**config.mk**
```make
export PLATFORM = asap7
export DESIGN_NAME = gps_uart_rx_flat
export DESIGN_NICKNAME = d
export VERILOG_FILES = /design/src/rtl/gps_uart_pkg.sv /design/src/rtl/gps_uart_rx_if.sv /design/src/rtl/gps_uart_rx_sync_2ff.sv /design/src/rtl/gps_uart_rx.sv /design/src/flat_wrapper.sv
export SDC_FILE = /design/constraint.sdc
export NUM_CORES = 1
export LEC_CHECK = 0
export ABC_AREA = 1
export BUFFER_PORTS_ARGS = -buffer_cell BUFx4_ASAP7_75t_R
export CAP_MARGIN = 5
export CORE_MARGIN = 2
export CORE_UTILIZATION = 40
export CORNER = BC
export DETAILED_ROUTE_END_ITERATION = 8
export GPL_TIMING_DRIVEN = 0
export SLEW_MARGIN = 25
export SYNTH_ARGS = -nofsm -noshare
export SYNTH_HDL_FRONTEND = slang
export SYNTH_SLANG_ARGS = --single-unit
```
**constraint.sdc**
```tcl
# times in ps, capacitances in fF
create_clock -name clock -period 470 [get_ports clock]
set_input_delay 23.5 -clock clock [delete_from_list [all_inputs] [get_ports clock]]
set_output_delay 23.5 -clock clock [all_outputs]
set_load 1 [all_outputs]
```
**src/rtl/gps_uart_pkg.sv**
```systemverilog
// Shared types and constants for the GPS NMEA UART receiver.
// GPS_UART_PARITY_EN adds the PARITY state (8E1 frames).
package gps_uart_pkg;

  localparam int B_DEF            = 8;
  localparam int CLKS_PER_BIT_DEF = 5208;

  typedef enum logic [2:0] {
    IDLE,
    START,
    DATA,
`ifdef GPS_UART_PARITY_EN
    PARITY,
`endif
    STOP,
    WAIT_IDLE
  } state_t;

  function automatic logic even_par(input logic [63:0] v);
    return ^v;
  endfunction

endpackage

```
**src/rtl/gps_uart_rx_if.sv**
```systemverilog
// Serial line in, received character and status pulses out.
// master = receiver side, slave = line driver / character consumer.
interface gps_uart_rx_if
  import gps_uart_pkg::*;
#(
  parameter int B = B_DEF
);

  logic         rx;
  logic [B-1:0] data;
  logic         load;
  logic         frame_error;
  logic         parity_error;

  modport master (
    input  rx,
    output data,
    output load,
    output frame_error,
    output parity_error
  );

  modport slave (
    output rx,
    input  data,
    input  load,
    input  frame_error,
    input  parity_error
  );

endinterface

```
**src/rtl/gps_uart_rx_sync_2ff.sv**
```systemverilog
// Two-flop synchronizer for the asynchronous GPS serial line.
// RST_VAL sets the value both flops take on reset.
module sync_2ff #(
  parameter logic RST_VAL = 1'b1
) (
  input  logic clock,
  input  logic reset,
  input  logic d,
  output logic q
);

  logic meta;

  always_ff @(posedge clock or posedge reset) begin
    if (reset) begin
      meta <= RST_VAL;
      q    <= RST_VAL;
    end else begin
      meta <= d;
      q    <= meta;
    end
  end

endmodule

```
**src/rtl/gps_uart_rx.sv**
```systemverilog
// UART receiver feeding GpsReceiver; 8N1 by default.
// Define GPS_UART_PARITY_EN for 8E1 frames with parity_error.
module gps_uart_rx
  import gps_uart_pkg::*;
#(
  parameter int B            = B_DEF,
  parameter int CLKS_PER_BIT = CLKS_PER_BIT_DEF
) (
  input  logic clock,
  input  logic reset,
  gps_uart_rx_if.master bus
);

  localparam int CW = $clog2(CLKS_PER_BIT);
  localparam int NW = $clog2(B + 1);
  localparam logic [CW-1:0] HALF  = CW'(CLKS_PER_BIT / 2 - 1);
  localparam logic [CW-1:0] LAST  = CW'(CLKS_PER_BIT - 1);
  localparam logic [NW-1:0] NLAST = NW'(B - 1);

  logic          rx_s;
  state_t        state, state_n;
  logic [CW-1:0] cnt, cnt_n;
  logic [NW-1:0] nbit, nbit_n;
  logic [B-1:0]  shift, shift_n;
  logic          tick;
  logic          ld_c, fe_c;
  logic          ld_q, fe_q;
  logic          load_o, fe_o;
  logic [B-1:0]  data_q;
`ifdef GPS_UART_PARITY_EN
  logic          pbad, pbad_n;
  logic          pe_c, pe_q, pe_o;
`endif

  sync_2ff #(.RST_VAL(1'b1)) u_sync (
    .clock (clock),
    .reset (reset),
    .d     (bus.rx),
    .q     (rx_s)
  );

  assign tick = (cnt == LAST);

  always_ff @(posedge clock or posedge reset) begin
    if (reset) begin
      state <= IDLE;
      cnt   <= '0;
      nbit  <= '0;
      shift <= '0;
`ifdef GPS_UART_PARITY_EN
      pbad  <= 1'b0;
`endif
    end else begin
      state <= state_n;
      cnt   <= cnt_n;
      nbit  <= nbit_n;
      shift <= shift_n;
`ifdef GPS_UART_PARITY_EN
      pbad  <= pbad_n;
`endif
    end
  end

  always_comb begin
    state_n = state;
    cnt_n   = cnt + CW'(1);
    nbit_n  = nbit;
    shift_n = shift;
    ld_c    = 1'b0;
    fe_c    = 1'b0;
`ifdef GPS_UART_PARITY_EN
    pbad_n  = pbad;
    pe_c    = 1'b0;
`endif
    unique case (state)
      IDLE: begin
        cnt_n = '0;
        if (!rx_s) state_n = START;
      end
      START: begin
        if (cnt == HALF) begin
          cnt_n   = '0;
          nbit_n  = '0;
          state_n = rx_s ? IDLE : DATA;
`ifdef GPS_UART_PARITY_EN
          pbad_n  = 1'b0;
`endif
        end
      end
      DATA: begin
        if (tick) begin
          cnt_n   = '0;
          shift_n = {rx_s, shift[B-1:1]};
          nbit_n  = nbit + NW'(1);
          if (nbit == NLAST) begin
`ifdef GPS_UART_PARITY_EN
            state_n = PARITY;
`else
            state_n = STOP;
`endif
          end
        end
      end
`ifdef GPS_UART_PARITY_EN
      PARITY: begin
        if (tick) begin
          cnt_n   = '0;
          pbad_n  = (rx_s != even_par(64'(shift)));
          state_n = STOP;
        end
      end
`endif
      STOP: begin
        if (tick) begin
          cnt_n   = '0;
          state_n = IDLE;
          if (!rx_s) begin
            fe_c    = 1'b1;
            state_n = WAIT_IDLE;
          end
`ifdef GPS_UART_PARITY_EN
          else if (pbad) pe_c = 1'b1;
`endif
          else ld_c = 1'b1;
        end
      end
      WAIT_IDLE: begin
        cnt_n = '0;
        if (rx_s) state_n = IDLE;
      end
      default: begin
        cnt_n   = '0;
        state_n = IDLE;
      end
    endcase
  end

  // Two-stage pulse path: decision, then a registered output stage;
  // shift is stable here because no data sample follows STOP this soon.
  always_ff @(posedge clock or posedge reset) begin
    if (reset) begin
      ld_q   <= 1'b0;
      fe_q   <= 1'b0;
      load_o <= 1'b0;
      fe_o   <= 1'b0;
      data_q <= '0;
`ifdef GPS_UART_PARITY_EN
      pe_q   <= 1'b0;
      pe_o   <= 1'b0;
`endif
    end else begin
      ld_q   <= ld_c;
      fe_q   <= fe_c;
      load_o <= ld_q;
      fe_o   <= fe_q;
      if (ld_q) data_q <= shift;
`ifdef GPS_UART_PARITY_EN
      pe_q   <= pe_c;
      pe_o   <= pe_q;
`endif
    end
  end

  assign bus.data        = data_q;
  assign bus.load        = load_o;
  assign bus.frame_error = fe_o;
`ifdef GPS_UART_PARITY_EN
  assign bus.parity_error = pe_o;
`else
  assign bus.parity_error = 1'b0;
`endif

endmodule

```
**src/flat_wrapper.sv**
```systemverilog
// flat-port wrapper written by rule: the top's interface ports become plain ports
module gps_uart_rx_flat import gps_uart_pkg::*;
#(
  parameter int B            = B_DEF,
  parameter int CLKS_PER_BIT = CLKS_PER_BIT_DEF
)
  (clock, reset, bus_rx, bus_data, bus_load, bus_frame_error, bus_parity_error);
  gps_uart_rx_if #(.B(B)) bus_i ();
  input  logic clock;
  input  logic reset;
  input wire logic [$bits(bus_i.rx)-1:0] bus_rx;
  output wire logic [$bits(bus_i.data)-1:0] bus_data;
  output wire logic [$bits(bus_i.load)-1:0] bus_load;
  output wire logic [$bits(bus_i.frame_error)-1:0] bus_frame_error;
  output wire logic [$bits(bus_i.parity_error)-1:0] bus_parity_error;
  assign bus_i.rx = bus_rx;
  assign bus_data = bus_i.data;
  assign bus_load = bus_i.load;
  assign bus_frame_error = bus_i.frame_error;
  assign bus_parity_error = bus_i.parity_error;
  gps_uart_rx #(.B(B), .CLKS_PER_BIT(CLKS_PER_BIT)) u_core (.clock(clock), .reset(reset), .bus(bus_i));
endmodule
```
**asap7_excerpts/config.mk**
```make
# From asap7/config.mk (excerpt)
# The design's config.mk overrides what is set with ?=.
export DONT_USE_CELLS          = *x1p*_ASAP7* *xp*_ASAP7*
export DONT_USE_CELLS          += SDF* ICG*
export IO_PLACER_H             ?= M4
export IO_PLACER_V             ?= M5
export PLACE_DENSITY ?= 0.60
export MIN_ROUTING_LAYER       ?= M2
export MIN_CLK_ROUTING_LAYER   ?= M4
export MAX_ROUTING_LAYER       ?= M7
```
**asap7_excerpts/tech.lef**
```lef
# From asap7/lef/asap7_tech_1x_201209.lef (excerpt)
LAYER M2
  TYPE ROUTING ;
  DIRECTION HORIZONTAL ;
  WIDTH 0.018 ;
  PITCH 0.045 0.036 ;
END M2
LAYER M3
  TYPE ROUTING ;
  DIRECTION VERTICAL ;
  PITCH 0.036 ;
  WIDTH 0.018 ;
END M3
LAYER M4
  TYPE ROUTING ;
  DIRECTION HORIZONTAL ;
  PITCH 0.048 ;
  WIDTH 0.024 ;
END M4
LAYER M5
  TYPE ROUTING ;
  DIRECTION VERTICAL ;
  PITCH 0.048 ;
  WIDTH 0.024 ;
END M5
LAYER M6
  TYPE ROUTING ;
  DIRECTION HORIZONTAL ;
  PITCH 0.064 ;
  WIDTH 0.032 ;
END M6
LAYER M7
  TYPE ROUTING ;
  DIRECTION VERTICAL ;
  PITCH 0.064 ;
  WIDTH 0.032 ;
  TYPE ROUTING ;
  DIRECTION VERTICAL ;
END M7
# From asap7/lef/asap7sc7p5t_28_R_1x_220121a.lef (excerpt)
SITE asap7sc7p5t
  CLASS CORE ;
  SIZE 0.054 BY 0.270 ;
END asap7sc7p5t
```
**asap7_excerpts/setRC.tcl**
```tcl
# From asap7/setRC.tcl (excerpt)
# kohm/um and fF/um, for estimates until the routed wires are extracted.
set_layer_rc -layer M2 -resistance 4.62311E-02 -capacitance 1.84542E-01
set_layer_rc -layer M3 -resistance 3.63251E-02 -capacitance 1.53955E-01
set_layer_rc -layer M4 -resistance 2.03083E-02 -capacitance 1.89434E-01
set_layer_rc -layer M5 -resistance 1.93005E-02 -capacitance 1.71593E-01
set_layer_rc -layer M6 -resistance 1.18619E-02 -capacitance 1.76146E-01
set_layer_rc -layer M7 -resistance 1.25311E-02 -capacitance 1.47030E-01
set_wire_rc -signal -resistance 3.23151E-02 -capacitance 1.73323E-01
set_wire_rc -clock -resistance 5.13971E-02 -capacitance 1.44549E-01
```
**asap7_excerpts/cells.lib**
```liberty
/* Parts of the Liberty data used for synthesis and timing (excerpt, values as in the source).
   Cells: for some kinds of gate, the type with the most total area after synthesis. It also covers
   part of the worst setup path after synthesis. Delay tables are given for some arcs of that path,
   cut to the rows and columns near its slews and loads. Of an arc's conditions, only those that set
   its delay on the path are kept. Units and nominal conditions, the same in each file, are given
   once. Everything else is left out. */
/* asap7/lib/NLDM/asap7sc7p5t_AO_RVT_FF_nldm_211120.lib.gz */
library (asap7sc7p5t_AO_RVT_FF_nldm_211120) {
  delay_model : table_lookup;
  capacitive_load_unit (1,ff);
  leakage_power_unit : "1pW";
  time_unit : "1ps";
  voltage_unit : "1V";
  nom_temperature : 0;
  nom_voltage : 0.77;
  operating_conditions (PVT_0P77V_0C) {
    process : 1;
    temperature : 0;
    voltage : 0.77;
  }
  lu_table_template (delay_template_7x7_x1) {
    variable_1 : input_net_transition;
    variable_2 : total_output_net_capacitance;
  }
  cell (AOI21x1_ASAP7_75t_R) {
    area : 0.11664;
    pin (Y) {
      direction : output;
      function : "(!A1 * !B) + (!A2 * !B)";
      max_capacitance : 23.04;
      timing () {
        related_pin : "B";
        timing_sense : negative_unate;
        timing_type : combinational;
        when : "(A1 * !A2)";
        cell_rise (delay_template_7x7_x1) {
          index_1 ("5, 10, 20");
          index_2 ("0.36, 0.72");
          values ( \
            "6.58224, 7.57425", \
            "8.05003, 9.04459", \
            "10.1169, 11.4443" \
          );
        }
      }
    }
    pin (A1) {
      direction : input;
      capacitance : 1.23979;
    }
    pin (A2) {
      direction : input;
      capacitance : 1.08977;
    }
    pin (B) {
      direction : input;
      capacitance : 1.24162;
    }
  }
}
/* asap7/lib/NLDM/asap7sc7p5t_INVBUF_RVT_FF_nldm_220122.lib.gz */
library (asap7sc7p5t_INVBUF_RVT_FF_nldm_211120) {
  lu_table_template (delay_template_7x7_x1) {
    variable_1 : input_net_transition;
    variable_2 : total_output_net_capacitance;
  }
  cell (INVx8_ASAP7_75t_R) {
    area : 0.1458;
    pin (Y) {
      direction : output;
      function : "!A";
      max_capacitance : 368.64;
      timing () {
        related_pin : "A";
        timing_sense : negative_unate;
        timing_type : combinational;
        cell_rise (delay_template_7x7_x1) {
          index_1 ("40, 80, 160");
          index_2 ("5.76, 11.52");
          values ( \
            "11.428, 15.3896", \
            "15.2648, 20.6938", \
            "20.8922, 27.9583" \
          );
        }
      }
    }
    pin (A) {
      direction : input;
      capacitance : 5.12139;
    }
  }
}
/* asap7/lib/NLDM/asap7sc7p5t_OA_RVT_FF_nldm_211120.lib.gz */
library (asap7sc7p5t_OA_RVT_FF_nldm_211120) {
  cell (OAI21x1_ASAP7_75t_R) {
    area : 0.11664;
    leakage_power () {
      value : 91.5746;
    }
    pin (Y) {
      direction : output;
      function : "(!A1 * !A2) + (!B)";
      max_capacitance : 46.08;
    }
    pin (A1) {
      direction : input;
      capacitance : 1.23921;
    }
    pin (A2) {
      direction : input;
      capacitance : 1.07892;
    }
    pin (B) {
      direction : input;
      capacitance : 1.37889;
    }
  }
}
/* asap7/lib/NLDM/asap7sc7p5t_SIMPLE_RVT_FF_nldm_211120.lib.gz */
library (asap7sc7p5t_SIMPLE_RVT_FF_nldm_250407) {
  lu_table_template (delay_template_7x7) {
    variable_1 : input_net_transition;
    variable_2 : total_output_net_capacitance;
  }
  cell (NAND2x1_ASAP7_75t_R) {
    area : 0.08748;
    cell_leakage_power : 73.0228;
    leakage_power () {
      value : 73.0228;
    }
    pin (Y) {
      direction : output;
      function : "(!A) + (!B)";
      max_capacitance : 46.08;
    }
    pin (A) {
      direction : input;
      capacitance : 1.07898;
    }
    pin (B) {
      direction : input;
      capacitance : 1.08055;
    }
  }
  cell (NAND2x2_ASAP7_75t_R) {
    area : 0.1458;
    pin (Y) {
      direction : output;
      function : "(!A) + (!B)";
      max_capacitance : 92.16;
      timing () {
        related_pin : "B";
        timing_sense : negative_unate;
        timing_type : combinational;
        cell_rise (delay_template_7x7) {
          index_1 ("10, 20, 40");
          index_2 ("5.76, 11.52");
          values ( \
            "14.0515, 21.8378", \
            "17.418, 25.23", \
            "22.9483, 32.1045" \
          );
        }
      }
    }
    pin (A) {
      direction : input;
      capacitance : 2.09909;
    }
    pin (B) {
      direction : input;
      capacitance : 2.22176;
    }
  }
  cell (NOR3x2_ASAP7_75t_R) {
    area : 0.2916;
    pin (Y) {
      direction : output;
      function : "(!A * !B * !C)";
      max_capacitance : 92.16;
      timing () {
        related_pin : "B";
        timing_sense : negative_unate;
        timing_type : combinational;
        cell_fall (delay_template_7x7) {
          index_1 ("5, 10");
          index_2 ("1.44, 2.88");
          values ( \
            "8.5321, 10.3786", \
            "9.97572, 11.8499" \
          );
        }
      }
    }
    pin (A) {
      direction : input;
      capacitance : 2.90047;
    }
    pin (B) {
      direction : input;
      capacitance : 2.83544;
    }
    pin (C) {
      direction : input;
      capacitance : 2.63188;
    }
  }
}
/* asap7/lib/NLDM/asap7sc7p5t_SEQ_RVT_FF_nldm_220123.lib */
library (asap7sc7p5t_SEQ_RVT_FF_nldm_220123) {
  cell (DFFASRHQNx1_ASAP7_75t_R) {
    area : 0.37908;
    leakage_power () {
      value : 190.671;
    }
    pin (QN) {
      direction : output;
      function : "IQN";
      max_capacitance : 46.08;
    }
    pin (CLK) {
      direction : input;
      capacitance : 0.503152;
    }
    pin (D) {
      direction : input;
      capacitance : 0.623429;
    }
    pin (RESETN) {
      direction : input;
      capacitance : 0.802909;
    }
    pin (SETN) {
      direction : input;
      capacitance : 1.16446;
    }
    ff (IQN,IQNN) {
      clear : "!SETN";
      clocked_on : "CLK";
      next_state : "!D";
      preset : "!RESETN";
    }
  }
}
```
# The excerpt's cells in the synthesized netlist
# synth_cells_by_type
cell_type,count,area_um2
DFFASRHQNx1,42,15.921
OAI21x1,29,3.383
NAND2x1,29,2.537
NOR3x2,3,0.875
AOI21x1,7,0.816
NAND2x2,2,0.292
INVx8,1,0.146
other types (23),149,12.860
all cells,262,36.829

# Slew, load and delay along the worst setup path after synthesis
# OpenSTA, ideal clock, no wires.
# synth_path_start
path_type,register to register
launch_clk_at_ps,0.0
# synth_path_arcs
cell_type,arc,edges,input_slew_ps,load_cap_fF,cell_delay_ps
DFFASRHQNx1,CLK to QN,rise to fall,0.0,8.78,63.0
INVx8,A to Y,fall to rise,54.3,5.60,12.7
NOR2x2,A to Y,rise to fall,15.4,3.67,12.8
INVx4,A to Y,fall to rise,15.1,2.74,7.3
NOR3x2,B to Y,rise to fall,8.4,2.88,11.4
NAND2x2,B to Y,fall to rise,17.6,10.28,22.8
AOI21x1,A2 to Y,rise to fall,36.4,5.46,21.5
BUFx12f,A to Y,fall to fall,31.8,19.51,23.3
AOI21x1,B to Y,fall to rise,14.0,0.62,9.7
# synth_capture
t_arrival_ps,184.4
t_required_ps,454.9
setup_slack_ps,270.5

==> run summary <==
outcome: finished, final reports clean
minimum clock period: 222 ps
Root Driver: BUFx2
register area share after synthesis: 0.432
Synth Area per Inst: 0.141 um2
M4 Use GR: 0.0126
drt via density: 5.49
slowest stage delay, CP: 55 ps
max cap viols: 0
top cell type's share of synthesized area: 0.432
first-pass GRT wire length: 957 um
DIE HEIGHT: 13.6 um
crit path cell chain: NOR2x2, NAND3x2, INVx2, NAND2x2, AOI21x1, BUFx12f, AOI21x1
synth cell count leaders: 51 x INVx1, 42 x DFFASRHQNx1, 29 x NAND2x1, 29 x OAI21x1, 24 x NOR2x1
Die Span X: 13.6 um
largest family of logic cells by synthesized area: simple AND/OR/NAND/NOR gates
Post-synth top flop: DFFASRHQNx1
Tightest Pin Transition: 139 ps
worst vdd ir: 0.00143 V
Setup Fix Bufs, Post-CTS: 0
most frequent CP cell: AOI21x1
cts bufs inserted: 5
clock-pin slew on the worst setup and hold paths: 34 ps
Setup TNS Final: 0 ps
most used routing layer: M2
Critical Path Sink Type: flop
Hold-fix buffers, CTS: 2
DRC errors left: 0
GR Util M3: 0.0784
DIE AREA: 185 um2
worst setup margin: 248 ps
XOR/XNOR share of the synthesized area: 0.00435
Core ar.: 87.2 um2
M4 wire len: 28 um
dpl ws: 254 ps
startpoint types: flop
WS Path Type: flop to flop
WL M3: 278 um
worst path arrival time: 250 ps
total track usage: 0.0394
CP max FO: 10
fin crit share: 0.472
skew final: 4.72 ps
Ys Warns: 1
Slew Limit Fails: 0
CTS tree: built
Synth Instances: 262
adder-cell area share of the yosys netlist: 0
Critical-path top delay cell: DFFASRHQNx1
DR WL/cell: 1.41 um
Final Setup Violations: 0
H-tree depth: 2
share of flip-flops with an asynchronous set or reset: 1.00
leakage: 21.3 nW
hold slack: 7.03 ps
post-cts resize count: 0
largest area contributor in the netlist: DFFASRHQNx1
register bit total from synthesis: 42
Crit path required time: 498 ps
most numerous cell in the Yosys netlist: INVx1
DR iter-0 viols: 49
vias in the first global route: 2029
drt first pass iters: 3
post-synth cell types: 30
Bufs on Longest Clock Path: 2
max_slew headroom: 0.566
post-synthesis compound-gate area fraction: 0.151
Initial Util: 0.422
final core occ: 0.489
Sink Count: 42
I/O Pins: 14
grt M2 use: 0.0911
Rows: 34
Overflow after GRT: 0
HPWL Detailed: 410 um
Area growth syn-to-layout: 15.8%
routability cong.: 0.554
fraction of layout cells with a size suffix above 1: 0.188
diodes inserted: 0
Final Net Count: 327
RSZ-0062 raised after global routing: no
synth top area cells: DFFASRHQNx1 43%, OAI21x1 9.2%, NAND2x1 6.9%
worst-skew pair later-pin latency: 43 ps
simple-gate share of the synthesized area: 0.314
final WL: 554 um
Max Fclk: 4500 MHz
wl on M2: 233 um
worst hold path class: primary input to flop
DRT antenna net count: 0
Cell Pwr Density: 3690 nW/um2
vias: 2158
final hold vios: 0
IO Port Bufs: 12
synthesized area: 36.8 um2
largest net degree at the start of global routing: 43
## placed cells by master, fill, tap and decap left out, drive strengths merged
cell	n
AND2	7
AND3	11
AO21	12
AOI21	7
BUF	27
DFFASRHQN	42
INV	58
NAND2	31
NAND3	12
NOR2	31
NOR3	8
OA21	2
OA211	1
OAI21	29
OR2	2
OR3	1
TIEHI	42
TIELO	1
XOR2	1
## final cells by class
cell class	instances	area, um2
Buffer	8	0.962
Clock buffer	5	0.365
Clock inverter	3	0.292
Fill cell	484	44.6
Inverter	55	2.60
Multi-Input combinational cell	155	17.3
Sequential cell	42	15.9
Tap cell	68	1.98
Tie cell	43	1.88
Timing Repair Buffer	14	1.37
## flip-flops by register name, indices dropped and copies added (netlist names), 3 cells and up
signal / count
u_core.shift: 8
u_core.nbit: 4
u_core.bus.data: 8
u_core.cnt: 13
u_core.state: 3
## cell families (layout without fill, tap and decap cells)
family,count (synthesis),count (layout)
buffers and inverters,63,85
other,2,43
AOI/OAI and AO/OA,51,51
xor gates and xnor gates,1,1
DFF,42,42
and+or+nand+nor,103,103
## power breakdown
group	total (mW)	switching (mW)	internal, mW
Combinational	0.00763	0.00646	0.00116
Sequential	0.0773	0.000384	0.0770
Clock	0.0726	0.0525	0.0201
## critical path: cells and delay by family, from the launching register on
kind / cells / cell delay, ps
compound gates: 2 / 36
simple gates: 3 / 72
buf+inv: 2 / 34
flops: 1 / 55
## metrics by stage
stage | instance area, um2 | total power, mW | cells
after global routing | 42.6 | 0.164 | 393
after floorplan | 38.6 | 0.0858 | 303
after CTS | 42.6 | 0.159 | 393
after global placement | 41.8 | 0.0871 | 383
after detailed placement | 41.8 | 0.0871 | 383
final | 42.6 | 0.158 | 393
## routing by layer
layer  part of all wire  vias to the layer above
M4                0.051                       11
M3                 0.50                       58
M2                 0.42                     1208
M5                0.023                        0
M1                    -                      881
M6                    0                        0
M7                    0                        -
## worst paths after layout
| check | startpoint | endpoint | slack [ps] | depth (start not counted) |
|---|---|---|---|---|
| setup reg to reg | u_core.cnt[0] | u_core.cnt[12] | 248 | 7 |
| max in group asynchronous | reset | u_core.u_sync.q | 400 | 2 |
| hold / removal | bus_rx | u_core.u_sync.meta | 7 | 3 |
| setup / recovery | u_core.cnt[0] | u_core.cnt[12] | 248 | 7 |
| hold reg to reg | u_core.u_sync.meta | u_core.u_sync.q | 32 | 1 |
| min in group asynchronous | reset | u_core.cnt[3] | 14 | 2 |
No activity file was read; power rests on OpenSTA's default activity.
